<file path="config.mk">
export PLATFORM = ihp-sg13g2
export DESIGN_NAME = placar_registro_pontos
export DESIGN_NICKNAME = d
export VERILOG_FILES = /design/src/rtl/placar_pkg.sv /design/src/rtl/placar_registro_pontos_debounce.sv /design/src/rtl/placar_registro_pontos.sv
export SDC_FILE = /design/constraint.sdc
export NUM_CORES = 1
export LEC_CHECK = 0
export ABC_AREA = 1
export BUFFER_PORTS_ARGS = -buffer_cell sg13g2_buf_2
export CAP_MARGIN = 0
export CORE_ASPECT_RATIO = 0.75
export CORE_MARGIN = 20
export CORE_UTILIZATION = 50
export DETAILED_ROUTE_END_ITERATION = 6
export PLACE_DENSITY = 0.75
export RECOVER_POWER = 50
export SLEW_MARGIN = 20
export SYNTH_ARGS = -nofsm -noshare
export SYNTH_HDL_FRONTEND = slang
export SYNTH_HIERARCHICAL = 1
export SYNTH_SLANG_ARGS = --single-unit
</file>
<file path="constraint.sdc">
create_clock -name clock -period 3.1 [get_ports clock]
set_clock_uncertainty 0.15 [all_clocks]
set_input_delay 0.155 -clock clock [delete_from_list [all_inputs] [get_ports clock]]
set_output_delay 0.155 -clock clock [all_outputs]
set_load 0.03 [all_outputs]
</file>
<file path="src/rtl/placar_pkg.sv">
// Shared definitions for the score register stage: widths, limits, FSM
// states and the point values of the three buttons.
package placar_pkg;

  localparam int SCORE_W           = 7;
  localparam int MAX_SCORE_DEFAULT = 99;

  localparam logic [1:0] PTS1 = 2'd1;
  localparam logic [1:0] PTS2 = 2'd2;
  localparam logic [1:0] PTS3 = 2'd3;

  typedef enum logic [1:0] {
    IDLE,
    APPLY,
    WAIT_SOLTAR
  } estado_t;

  // Highest pressed button wins when several are seen together.
  function automatic logic [1:0] prioridadePontos(input logic [2:0] niveis);
    if (niveis[2])      return PTS3;
    else if (niveis[1]) return PTS2;
    else                return PTS1;
  endfunction

endpackage

</file>
<file path="src/rtl/placar_registro_pontos_debounce.sv">
// debounce_btn: two-flop synchroniser followed by a stability counter.
// raw_n is active-low; level is the clean active-high button state.
module debounce_btn #(
  parameter int DEBOUNCE_CYCLES = 500000
) (
  input  logic clock,
  input  logic reset,
  input  logic raw_n,
  output logic level
);

  localparam int CW = (DEBOUNCE_CYCLES > 1) ? $clog2(DEBOUNCE_CYCLES) : 1;
  localparam logic [CW-1:0] LIMITE = CW'(DEBOUNCE_CYCLES - 1);

  logic          r_sync1;
  logic          r_sync2;
  logic          r_nivel;
  logic [CW-1:0] r_cont;

  // Synchronise, then accept a new level only after it has been stable long enough.
  always_ff @(posedge clock) begin
    if (reset) begin
      r_sync1 <= 1'b0;
      r_sync2 <= 1'b0;
      r_nivel <= 1'b0;
      r_cont  <= '0;
    end else begin
      r_sync1 <= ~raw_n;
      r_sync2 <= r_sync1;
      if (r_sync2 == r_nivel) begin
        r_cont <= '0;
      end else if (r_cont == LIMITE) begin
        r_nivel <= ~r_nivel;
        r_cont  <= '0;
      end else begin
        r_cont <= r_cont + 1'b1;
      end
    end
  end

  assign level = r_nivel;

endmodule

</file>
<file path="src/rtl/placar_registro_pontos.sv">
// placar_registro_pontos: per-team score registers driven by the debounced
// point buttons. One scoring event per press, saturating at 0 and MAX_SCORE.
// Optional one-level undo button is compiled in when PLACAR_UNDO_EN is defined.
module placar_registro_pontos
  import placar_pkg::*;
#(
  parameter int DEBOUNCE_CYCLES = 500000,
  parameter int MAX_SCORE       = MAX_SCORE_DEFAULT
) (
  input  logic               clock,
  input  logic               reset,
  input  logic [2:0]         cBotoes,
  input  logic               chaveNP,
  input  logic               chaveTime,
`ifdef PLACAR_UNDO_EN
  input  logic               btnDesfazer,
`endif
  output logic [SCORE_W-1:0] scoreA,
  output logic [SCORE_W-1:0] scoreB,
  output logic [SCORE_W-1:0] scoreSel,
  output logic               pontoAplicado,
  output logic               saturou
);

  localparam logic [7:0] MAX8 = 8'(MAX_SCORE);

  logic [2:0]         w_nivel;
  logic               w_liberado;
  logic [7:0]         w_atual;
  logic [7:0]         w_soma;
  logic [SCORE_W-1:0] w_resultado;
  logic               w_satura;

  estado_t            r_estado;
  logic [1:0]         r_pts;
  logic [SCORE_W-1:0] r_scoreA;
  logic [SCORE_W-1:0] r_scoreB;
  logic               r_pontoAplicado;
  logic               r_saturou;

  for (genvar i = 0; i < 3; i++) begin : g_btn
    debounce_btn #(.DEBOUNCE_CYCLES(DEBOUNCE_CYCLES)) u_deb (
      .clock (clock),
      .reset (reset),
      .raw_n (cBotoes[i]),
      .level (w_nivel[i])
    );
  end

`ifdef PLACAR_UNDO_EN
  logic               w_desfazer;
  logic               r_histValido;
  logic               r_histTime;
  logic [SCORE_W-1:0] r_histValor;

  debounce_btn #(.DEBOUNCE_CYCLES(DEBOUNCE_CYCLES)) u_deb_desfazer (
    .clock (clock),
    .reset (reset),
    .raw_n (btnDesfazer),
    .level (w_desfazer)
  );

  assign w_liberado = ~(|w_nivel) & ~w_desfazer;
`else
  assign w_liberado = ~(|w_nivel);
`endif

  // Clamped add/subtract of the latched point value against the selected team.
  always_comb begin
    w_atual     = chaveTime ? 8'(r_scoreB) : 8'(r_scoreA);
    w_soma      = w_atual + 8'(r_pts);
    w_resultado = '0;
    w_satura    = 1'b0;
    if (!chaveNP) begin
      if (w_soma > MAX8) begin
        w_resultado = SCORE_W'(MAX_SCORE);
        w_satura    = 1'b1;
      end else begin
        w_resultado = w_soma[SCORE_W-1:0];
      end
    end else begin
      if (8'(r_pts) > w_atual) begin
        w_resultado = '0;
        w_satura    = 1'b1;
      end else begin
        w_resultado = SCORE_W'(w_atual - 8'(r_pts));
      end
    end
  end

  // Press/apply/release sequencer owning the score registers and the pulses.
  always_ff @(posedge clock) begin
    if (reset) begin
      r_estado        <= IDLE;
      r_pts           <= '0;
      r_scoreA        <= '0;
      r_scoreB        <= '0;
      r_pontoAplicado <= 1'b0;
      r_saturou       <= 1'b0;
`ifdef PLACAR_UNDO_EN
      r_histValido    <= 1'b0;
      r_histTime      <= 1'b0;
      r_histValor     <= '0;
`endif
    end else begin
      r_pontoAplicado <= 1'b0;
      r_saturou       <= 1'b0;
      case (r_estado)
        IDLE: begin
          if (|w_nivel) begin
            r_pts    <= prioridadePontos(w_nivel);
            r_estado <= APPLY;
          end
`ifdef PLACAR_UNDO_EN
          else if (w_desfazer) begin
            if (r_histValido) begin
              if (r_histTime) r_scoreB <= r_histValor;
              else            r_scoreA <= r_histValor;
              r_histValido    <= 1'b0;
              r_pontoAplicado <= 1'b1;
            end
            r_estado <= WAIT_SOLTAR;
          end
`endif
        end
        APPLY: begin
          if (chaveTime) r_scoreB <= w_resultado;
          else           r_scoreA <= w_resultado;
`ifdef PLACAR_UNDO_EN
          r_histValido <= 1'b1;
          r_histTime   <= chaveTime;
          r_histValor  <= chaveTime ? r_scoreB : r_scoreA;
`endif
          r_pontoAplicado <= 1'b1;
          r_saturou       <= w_satura;
          r_estado        <= WAIT_SOLTAR;
        end
        WAIT_SOLTAR: begin
          if (w_liberado) r_estado <= IDLE;
        end
        default: r_estado <= IDLE;
      endcase
    end
  end

  assign scoreA        = r_scoreA;
  assign scoreB        = r_scoreB;
  assign scoreSel      = chaveTime ? r_scoreB : r_scoreA;
  assign pontoAplicado = r_pontoAplicado;
  assign saturou       = r_saturou;

endmodule
</file>
# Yosys cells after proc, flatten, opt, wreduce, memory -nomap -nowiden
# Index checks and enable logic that the tools add are counted.
dict set report classes {
  add_sub_neg 5
  n_bitwise 11
  n_reduce_logical 13
  n_lt_le_gt_ge 2
  n_eq_ne 10
  muxes 14
}
# op n
set ops {}
lappend ops {{19-bit by 1-bit adder with 19-bit output (second input constant)} 3}
lappend ops {{19-bit == test (second input constant)} 3}
lappend ops {{7-bit two-way mux} 5}
lappend ops {{2-bit AND reduction} 7}
lappend ops {{3-bit OR reduction} 4}
lappend ops {{1-bit NOT} 11}
lappend ops {{7-bit by 2-bit adder with 8-bit output} 1}
lappend ops {{8-bit by 7-bit > comparator with 1-bit output (second input constant)} 1}
lappend ops {{2-bit two-way mux} 4}
lappend ops {{2-bit by 7-bit > comparator with 1-bit output} 1}
lappend ops {{7-bit by 2-bit subtractor with 7-bit output} 1}
lappend ops {{2-bit case mux with 3 select lines} 1}
lappend ops {{1-bit two-way mux} 4}
lappend ops {{2-bit inequality test (second input constant)} 2}
lappend ops {{1-bit == test} 3}
lappend ops {{2-bit by 1-bit == test with 1-bit output (second input constant)} 1}
lappend ops {{2-bit == test (second input constant)} 1}
lappend ops {{2-bit zero test} 1}
lappend ops {{2-bit OR reduction} 1}
dict set report totals {
  output_inout_bits 23
  reg_bits 86
  elab_cells 73
  input_bits 7
}

# Longest topological paths before layout
# Gate-level depths: netlist of run 1.
dict set report logic_depth {
  ltp_word 5
  ltp_mapped 14
  ltp_nobuf 13
}

# Cells and area by module
# The synthesis of run 1 kept the hierarchy.
# module cells_per_inst area_each_um2 seq_area_each_um2 instances
set modules_own_cells {}
lappend modules_own_cells {debounce_btn 113 1836.2 1077.8 3}
lappend modules_own_cells {placar_registro_pontos 173 2376.8 979.8 1}

# Worst setup path after synthesis of run 1
# OpenSTA, ideal clock, no wires.
dict set report synth_timing {
  path_kind {register -> register}
  start {register g_btn[0].u_deb.r_cont[0]}
  end {register g_btn[0].u_deb.r_cont[18]}
  stages_incl_launch_ff 10
  setup_ns 0.119
  arrival_time_ns 1.331
  path_buffers 0
  required_ns 2.831
  synth_period_minus_slack_ns 1.600
  setup_slack_ns 1.500
  path_cell_list {dfrbpq_1 nand3_1 nor3_2 nand4_1 nor3_2 nand4_1 nor3_2 nand3_1 nand2b_2 nor2b_2}
}
dict set report synth_via {
  elab_chain_cells 2
}
# item line_no
set synth_lines {}
lappend synth_lines {{from (decl)} placar_registro_pontos_debounce.sv:18} ;# logic [CW-1:0] r_cont;
lappend synth_lines {{from (signal assigned)} placar_registro_pontos_debounce.sv:36} ;# r_cont <= r_cont + 1'b1;
lappend synth_lines {{parallel branches: the longest is 2 deep, another holds 19-bit by 1-bit adder with 19-bit output} --}
# Parallel ways; which one is timed is not known.
# A chain may end at the register's enable or synchronous reset.

# Final worst setup path of run 1
dict set report layout_timing {
  start {register g_btn[2].u_deb.r_cont[0]}
  end {register g_btn[2].u_deb.r_cont[18]}
}
dict set report layout_via {
  elab_chain_cells 2
}
# item line_no
set layout_lines {}
lappend layout_lines {{from (decl)} placar_registro_pontos_debounce.sv:18}
lappend layout_lines {{from (signal assigned)} placar_registro_pontos_debounce.sv:36}
lappend layout_lines {{parallel branches: the longest is 2 deep, another holds 19-bit by 1-bit adder with 19-bit output} --}
# Parallel ways; which one is timed is not known.

==> results of run 1 <==
## worst min-delay path, cell delays in order
cell,delay (ns)
buf_2,0.09
nor2_1,0.11
o21ai_1,0.10
nor2_1,0.04
## worst max-delay path by stage
stage / slack, ns / end / depth (start not counted)
floorplan: 1.50 / g_btn[0].u_deb/r_cont[18] / 9
global placement: 1.31 / scoreB[4] / 15
detailed placement: 1.20 / g_btn[2].u_deb/r_cont[18] / 9
CTS: 1.16 / g_btn[2].u_deb/r_cont[18] / 9
global route: 0.88 / g_btn[0].u_deb/r_cont[18] / 9
finish: 1.11 / g_btn[2].u_deb/r_cont[18] / 9
## kinds of logic (layout without fill, tap and decap cells)
group	after synthesis	after routing	synth area share (%)
AOI/OAI and AO/OA	55	55	6.97
xor gates and xnor gates	7	7	1.29
buffers and inverters	81	150	6.05
DFF	86	86	53.4
other	4	86	0.368
and+or+nand+nor	279	279	31.9
## stage by stage
stage	total power, mW	cells	util [%]	hold WS (ns)	setup slack [ns]
after floorplan	1.55	594	-	0.0578	1.50
after global placement	1.56	628	57.3	0.103	1.31
after detailed placement	1.56	628	57.3	0.101	1.20
after CTS	2.71	663	63.4	0.0635	1.16
after global routing	2.76	663	63.0	0.0835	0.883
final	2.69	663	63.0	0.0863	1.11
## cells in the final DEF (no fill, tap or decap), types with 7 or more instances in the layout
cell type,n
nor2_1,86
dfrbpq_1,86
tiehi,86
inv_1,83
nor3_1,55
nand2_1,41
buf_1,33
o21ai_1,29
a21oi_1,18
buf_16,16
nand3_1,14
nand2_2,13
nand4_1,12
nor2_2,11
nor3_2,10
nor2b_1,9
nor2b_2,8
dlygate4sd3_1,8
buf_2,8
nand2b_1,7
a21oi_2,7
nor4_1,7
## final cells by class
type	count	share of cell area (%)
Clock inverter	10	0.565
Inverter	74	4.20
Sequential cell	86	43.7
Timing Repair Buffer	49	4.59
Multi-Input combinational cell	341	32.7
Tie cell	86	6.48
Clock buffer	17	7.78
## synthesized netlist by cell type (all sizes together)
library cell  number  share of area, %
tiehi              4              0.37
nor3              65               8.5
nor2              97               9.4
inv               74               5.2
a21oi             25               3.5
o21ai             29               3.3
nand3             14               1.6
xor2               1              0.18
dfrbpq            86                53
nand4             12               1.7
nor4               7              0.97
nor2b             17               2.3
a22oi              1              0.14
nand2b            10               1.4
nand2             54               5.6
nand3b             3              0.48
xnor2              6               1.1
buf                7              0.85
## registers in the layout, summed over array words and instances (netlist names)
signal and cells:
r_pts 2, g_btn.u_deb/r_sync1 3, scoreB 7, scoreA 7, g_btn.u_deb/r_cont 57, g_btn.u_deb/r_sync2 3, saturou 1, pontoAplicado 1
g_btn.u_deb/level 3, r_estado 2
## report_power, final
| part | switching, mW | internal [mW] |
|---|---|---|
| clock network | 0.351 | 0.781 |
| registers | 0.00164 | 1.51 |
| logic | 0.0323 | 0.0139 |
## routing by layer
layer / track usage [%] / part of all wire, % / vias to the layer above
Metal3: 9.92 / 43 / 61
Metal4: 0.0499 / 2.5 / 0
Metal2: 16.2 / 54 / 1583
Metal1: - / - / 1934
Metal5: 0 / 0 / -
## what timing repair did
item                                   in CTS  in global routing
hold buffers                                8                  0
setup buffers                               0                  0
endpoints found under the hold margin       7                  0
resized for setup                           0                  0
==> flow_metrics.tcl, run 1 <==
set metrics [dict create \
    fin_crit_sh_pct 64.3 \
    path_common_cell "nor3_2" \
    core-area_mm2 0.0153 \
    grt_pass1_vias 3708 \
    max_cap_viol_count 0 \
    drt_iter0_drc 191 \
    crit_chain "nand3_1 -> nor3_2 -> nand4_1 -> nor3_2 -> nand4_1 -> nor3_2 -> nand3_1 -> nand2b_2 -> nor2b_2" \
    vias 3578 \
    grt_pass1_wl_um 20500 \
    place_area_mm2 0.00876 \
    wl_per_cell_um 18.0 \
    fillerInstances 767 \
    row_count 28 \
    netlist_area_mm2 0.00789 \
    ys_seq_elements 86 \
    r2r_start "g_btn[2].u_deb/r_cont[0]" \
    metal2Wirelength_um 6510 \
    firstDrtPassIters 4 \
    final_hold_viol_count 0 \
    postLayoutCellArea_mm2 0.00964 \
    cp_slowest_cell "nand4_1" \
    synthToLayoutAreaGrowth_pct 22.2 \
    antenna_found_initial 0 \
    finalSetupViolations 0 \
    hold_start "chaveTime" \
    drc 0 \
    grt_overflow 0 \
    power.density_mw_per_mm2 279 \
    fp.dieW_um 185 \
    holdPathStages 4 \
    diodes 0 \
    cp.required_ns 3.13 \
    worstMarginPinSlew_ns 0.325 \
    path_class "reg -> reg" \
    arrival_ns 2.02 \
    ios 30 \
    yosys_warnings 6 \
    critPathMaxFanout 4 \
    synthDistinctLibCells 27 \
    cts.sinks 86 \
    setup.worst_path.start_class "flip-flop" \
    fin_tns_setup_ns 0 \
    viasPerCell 5.40 \
    peakVddDrop_mv 4.01 \
    drt_wl_total_um 12000 \
    wl_metal4_um 305 \
    max-slew-margin-rel_pct 87.0 \
    crit_start "g_btn[2].u_deb/r_cont[0]" \
    fin_nets 662 \
    final-seq-area_mm2 0.00421 \
    p_leak_nw 405 \
    grt_usage_pct 6.35 \
    ys_seq_area_share_pct 53.4 \
    rr_worst_depth 9 \
    n_tap_cell 0 \
    portBuffers 29 \
    hold_path_class "in -> reg" \
    dpl.hpwl_um 8980 \
    cp-end-kind "flip-flop" \
    multi_input_area_mm2 0.00315 \
    fp.dieArea_mm2 0.0275 \
    grt_max_degree 17 \
    slew_violations 0 \
    critical_path.top_delay_family "simple AND/OR/NAND/NOR gates" \
    cts_tree "done" \
    rr_endpoint "g_btn[2].u_deb/r_cont[18]" \
    fmax_mhz 502 \
    drive_gt1_share_pct 11.8 \
    globalplace.congestion 0.459 \
    finalCriticalPeriod_ns 1.99 \
    clock_latency_ns 0.29 \
    cp_num_buf_inv 0 \
    initial_core_util_pct 51.6 \
    dr_wl_metal3_um 5140 \
    syn_area_per_cell_um2 15.4 \
    outcome "complete, but fails checks" \
    cts-root-buf "buf_8" \
    hold_end "scoreA[4]" \
    clkTransAtPathRegs_ns 0.03 \
    max_stage_delay_ns 0.25 \
    ant_nets 0 \
    h-tree-depth 4 \
    cts_max_path_buffers 2 \
    rsz0062_at_grt "no" \
    netlist_instances 512 \
    cts_buffers 17 \
    reg2reg_slack_ns 1.11 \
    fanout_violations 1 \
    fp.dieH_um 149 \
    violations "fanout limit" \
]
Note: power is estimated with default switching activity, not from simulation.
==> run 2: changes to the inputs <==
Settings changed: ABC_AREA 1 to 0, PLACE_DENSITY 0.75 to 0.77.
Clock period 3.1 ns to 1.7 ns, I/O delays scaled along.
==> flow_metrics.tcl, run 2 <==
set metrics [dict create \
    cts_max_path_buffers 2 \
    yosysMostFrequentCell "dfrbpq_1" \
    portBuffers 29 \
    max_stage_delay_ns 0.23 \
    ios 30 \
    drt_wl_total_um 13300 \
    fin_nets 663 \
    crit_cells 6 \
    h-tree-depth 4 \
    grt_overflow 0 \
    drc 0 \
    cts_buffers 17 \
    synthSimpleGateAreaFrac_pct 26.7 \
    crit_chain "mux2_1 -> a22oi_1 -> a221oi_1 -> or2_1 -> a221oi_1 -> a21oi_1" \
    syn_area_per_cell_um2 16.6 \
    ant_nets 0 \
    holdPathStages 1 \
    setup.worst_path.start_class "flip-flop" \
    synth_top_area_share_pct 49.4 \
    cts.sinks 86 \
    cp_slowest_cell "a22oi_1" \
    clkTransAtPathRegs_ns 0.03 \
    globalplace.congestion 0.483 \
    hold_path_class "reg -> reg" \
    rr_endpoint "scoreB[4]" \
    synth_top_area_cell "dfrbpq_1" \
    path_class "reg -> reg" \
    fmax_mhz 652 \
    diodes 0 \
    core-area_mm2 0.0165 \
    critical_path.top_delay_family "compound AO/OA/AOI/OAI gates" \
    r2r_start "scoreA[0]" \
    p_leak_nw 441 \
    hold_end "g_btn[0].u_deb/r_sync2" \
    synth_comb_area_leader "simple AND/OR/NAND/NOR gates" \
    finalCriticalPeriod_ns 1.53 \
    synthDistinctLibCells 35 \
    worstMarginPinSlew_ns 0.406 \
    peakVddDrop_mv 19.2 \
    grt_max_degree 17 \
    grt_usage_pct 6.34 \
    hold_start "g_btn[0].u_deb/r_sync1" \
    firstDrtPassIters 4 \
    cts_tree "done" \
    place_inst 629 \
    final_hold_viol_count 0 \
    ys_seq_elements 86 \
    reg2reg_slack_ns 0.17 \
    cp_num_buf_inv 0 \
    finalSetupViolations 0 \
    regMostFlops "g_btn.u_deb/r_cont" \
    fp.dieArea_mm2 0.0292 \
    rr_worst_depth 6 \
    path_common_cell "a221oi_1" \
    slew_violations 0 \
    fin_tns_setup_ns 0 \
    synthMuxAreaShare_pct 1.30 \
    max-slew-margin-rel_pct 83.8 \
    synthTopCellsByArea "dfrbpq_1, xnor2_1, nor2_1" \
    outcome "complete, but fails checks" \
    post_cts_resize_count 0 \
    final_util_pct 62.0 \
    fp.dieW_um 191 \
    power.density_mw_per_mm2 479 \
    synth_common_cells "dfrbpq_1, nor2_1, xnor2_1, nand3_1, o21ai_1" \
    synth_xor_area_share_pct 9.88 \
    fillerInstances 854 \
    synthToLayoutAreaGrowth_pct 19.8 \
    initial_core_util_pct 51.7 \
    critPathMaxFanout 5 \
    synthFlopType "dfrbpq_1" \
    place_area_mm2 0.00932 \
    max_cap_viol_count 0 \
    fp.dieH_um 153 \
    drt_iter0_drc 353 \
    cts-root-buf "buf_8" \
    grt_pass1_vias 3844 \
    synth_compound_area_share_pct 8.41 \
    dpl.hpwl_um 10100 \
    fin_crit_sh_pct 90.2 \
    grt_pass1_wl_um 22000 \
    ys_seq_area_share_pct 49.4 \
    fin_total_pwr_mw 4.89 \
    row_count 29 \
    netlist_instances 514 \
    antenna_found_initial 0 \
    rsz0062_at_grt "no" \
    setup_ws_ns 0.166 \
    clock_latency_ns 0.30 \
    viasPerCell 5.78 \
    final_cells 664 \
    largest_reg_flops 57 \
    netlist_area_mm2 0.00852 \
    n_tap_cell 0 \
    cp.required_ns 1.71 \
    holdWs_ns 0.110 \
    yosys_warnings 6 \
    final_cell_mix "dfrbpq_1, tiehi, nor2_1" \
    cp-end-kind "flip-flop" \
    postLayoutCellArea_mm2 0.0102 \
    fanout_violations 1 \
    arrival_ns 1.55 \
    drive_gt1_share_pct 4.07 \
    violations "fanout limit" \
    dp_slack_ns 0.102 \
    vias 3835 \
    wl_per_cell_um 20.1 \
]
==> run 2: worst max-delay path by stage <==
stage / endpoint / from
floorplan: scoreA[4] / scoreA[1]
global placement: scoreA[4] / chaveTime
detailed placement: scoreB[4] / chaveTime
CTS: g_btn[1].u_deb/r_cont[7] / g_btn[1].u_deb/r_cont[1]
global route: g_btn[0].u_deb/r_cont[16] / g_btn[0].u_deb/r_cont[0]
finish: scoreB[4] / scoreA[0]
==> run 2: cells by family after synthesis <==
logic type      after synthesis
xor+xnor                     58
flops                        86
other cells                   4
simple gates                249
mux                           6
compound gates               72
buf+inv                      39
==> run 2: final cells by class <==
| cell class | instances | area [um^2] | share of cell area (%) |
|---|---|---|---|
| flip-flops and latches | 86 | 4210 | 41.3 |
| multi-input cells | 385 | 3940 | 38.6 |
| clock buffers | 17 | 749 | 7.34 |
| tie cells | 86 | 624 | 6.11 |
| repair buffers | 59 | 512 | 5.01 |
| inverters | 21 | 114 | 1.12 |
| clock inverters | 10 | 54.4 | 0.533 |
==> run 2: power breakdown <==
part,internal (mW),switching [mW],total (mW)
Combinational,0.0303,0.0566,0.0870
Clock,1.42,0.628,2.05
Sequential,2.75,0.00325,2.75
Total,4.20,0.688,4.89
==> run 2: layer usage <==
metal | GRT usage, % | wire length (um) | part of all wire [%] | up-vias
Metal1 | - | - | - | 2067
Metal4 | 0 | 267 | 2.0 | 0
Metal5 | 0 | 0 | 0 | -
Metal2 | 15.8 | 7290 | 55 | 1696
Metal3 | 10.1 | 5760 | 43 | 72
==> run 2: repair_timing <==
action	CTS	global route
setup buffers	0	0
endpoints found under the hold margin	14	0
hold buffers	8	0
==> run 3: changes to the inputs <==
Settings changed: ABC_AREA 0 to 1, PLACE_DENSITY 0.77 to 0.78.
==> flow_metrics.tcl, run 3 (synthesis results as in run 1) <==
set metrics [dict create \
    violations "fanout limit" \
    fp.dieW_um 185 \
    cts_max_path_buffers 2 \
    cp_num_buf_inv 1 \
    max_cap_viol_count 0 \
    row_count 28 \
    arrival_ns 1.72 \
    grt_overflow 0 \
    grt_usage_pct 6.49 \
    fin_crit_sh_pct 99.5 \
    fin_total_pwr_mw 4.91 \
    cp-end-kind "flip-flop" \
    dpl.hpwl_um 9500 \
    fmax_mhz 591 \
    critical_path.top_delay_family "simple AND/OR/NAND/NOR gates" \
    grt_max_degree 17 \
    rsz0062_at_grt "yes" \
    antenna_found_initial 0 \
    max-slew-margin-rel_pct 85.4 \
    fp.dieH_um 149 \
    n_tap_cell 0 \
    postLayoutCellArea_mm2 0.00984 \
    power.density_mw_per_mm2 499 \
    hold_start "chaveTime" \
    slew_violations 0 \
    outcome "complete, but fails checks" \
    core-area_mm2 0.0153 \
    grt_pass1_wl_um 21000 \
    fanout_violations 1 \
    drt_iter0_drc 163 \
    fp.dieArea_mm2 0.0275 \
    regMostFlops "g_btn.u_deb/r_cont" \
    clock_latency_ns 0.29 \
    grt_pass1_vias 3688 \
    drt_wl_total_um 12900 \
    clkTransAtPathRegs_ns 0.03 \
    diodes 0 \
    cts-root-buf "buf_8" \
    r2r_start "g_btn[2].u_deb/r_cont[1]" \
    cp.required_ns 1.72 \
    portBuffers 29 \
    final-seq-area_mm2 0.00422 \
    max_stage_delay_ns 0.19 \
    critPathMaxFanout 4 \
    wl_per_cell_um 18.8 \
    reg2reg_slack_ns 0.008 \
    final_hold_viol_count 0 \
    viasPerCell 5.26 \
    fin_nets 686 \
    final_util_pct 64.3 \
    cts_buffers 17 \
    holdPathStages 3 \
    cts.sinks 86 \
    ant_nets 0 \
    peakVddDrop_mv 10.8 \
    cts_tree "done" \
    final_cell_mix "nor2_1, tiehi, inv_1" \
    synthToLayoutAreaGrowth_pct 24.8 \
    largest_reg_flops 57 \
    rr_worst_depth 10 \
    worstMarginPinSlew_ns 0.366 \
    initial_core_util_pct 51.6 \
    globalplace.congestion 0.465 \
    h-tree-depth 4 \
    place_area_mm2 0.00886 \
    fillerInstances 767 \
    ios 30 \
    rr_endpoint "g_btn[2].u_deb/r_cont[18]" \
    path_common_cell "nor3_2" \
    finalCriticalPeriod_ns 1.69 \
    path_class "reg -> reg" \
    hold_end "scoreA[1]" \
    holdWs_ns 0.0704 \
    setup.worst_path.start_class "flip-flop" \
    dp_slack_ns 0.0633 \
    cp_slowest_cell "dfrbpq_2" \
    setup_ws_ns 0.00772 \
    crit_chain "nand3_1 -> nor3_2 -> nand4_1 -> nor3_2 -> nand4_1 -> buf_2 -> nor3_2 -> nand3_1 -> nand2b_2 -> nor2b_2" \
    drive_gt1_share_pct 12.8 \
    hold_path_class "in -> reg" \
    p_leak_nw 394 \
    multi_input_area_mm2 0.00317 \
    vias 3616 \
    finalSetupViolations 0 \
    firstDrtPassIters 4 \
    drc 0 \
]
## run 3: cell types whose count changed in the layout (fill, tap and decap cells not counted), moves of 16 or more
cell | before | now
inv_1 | 31 | 82
xnor2_1 | 51 | 6
nor3_1 | 16 | 53
nand3_1 | 33 | 14
nand2_1 | 23 | 41
nor2_1 | 68 | 86
nor4_1 | 23 | 7
## run 3: worst max path at each step
stage	start	end	slack, ns	cells after the start
floorplan	g_btn[0].u_deb/r_cont[0]	g_btn[0].u_deb/r_cont[18]	0.1	9
detailed placement	g_btn[1].u_deb/r_cont[0]	g_btn[1].u_deb/r_cont[16]	0.06	11
global route	g_btn[1].u_deb/r_cont[2]	g_btn[1].u_deb/r_cont[18]	-0.13	10
CTS	g_btn[1].u_deb/r_cont[0]	g_btn[1].u_deb/r_cont[16]	0.03	11
finish	g_btn[2].u_deb/r_cont[1]	g_btn[2].u_deb/r_cont[18]	0.008	10
global placement	g_btn[2].u_deb/r_cont[0]	g_btn[2].u_deb/r_cont[18]	0.14	9
## run 3: cell type report
class	count	area share, %
Timing Repair Buffer	73	6.18
Clock inverter	10	0.553
Tie cell	86	6.34
Clock buffer	17	7.62
Multi-Input combinational cell	341	32.2
Inverter	74	4.17
Sequential cell	86	42.9
## run 3: stage by stage
step | setup TNS, ns | cells
3_3_place_gp | 0 | 641
5_1_grt | -0.864 | 687
4_1_cts | 0 | 675
3_5_place_dp | 0 | 641
6_report | 0 | 687
2_1_floorplan | 0 | 594
## run 3: what timing repair did
| item | 4_1_cts | 5_1_grt |
|---|---|---|
| setup buffers | 0 | 12 |
| hold buffers | 7 | 0 |
| gates resized for setup | 0 | 10 |
| hold endpoints to repair | 11 | 0 |
| endpoints found under the setup margin | 0 | 12 |
## run 3: worst register-to-register path, stage delays in order, from the launching register on
cell      delay, ns
dfrbpq_2       0.19
nand3_1        0.14
nor3_2         0.13
nand4_1        0.17
nor3_2         0.14
nand4_1        0.13
buf_2          0.11
nor3_2         0.14
nand3_1        0.15
nand2b_2       0.04
nor2b_2        0.09
## run 3: where the power goes
group	internal, mW	total [mW]	switching (mW)
clock network	1.42	2.07	0.650
logic	0.0251	0.0859	0.0607
registers	2.75	2.75	0.00283
total	4.20	4.91	0.713
## run 3: metal layers
layer / GRT usage (%) / wire length (um) / vias up
Metal5: 0 / 0 / -
Metal4: 0 / 333 / 0
Metal3: 9.69 / 5310 / 65
Metal2: 17.2 / 7310 / 1562
Metal1: - / - / 1989
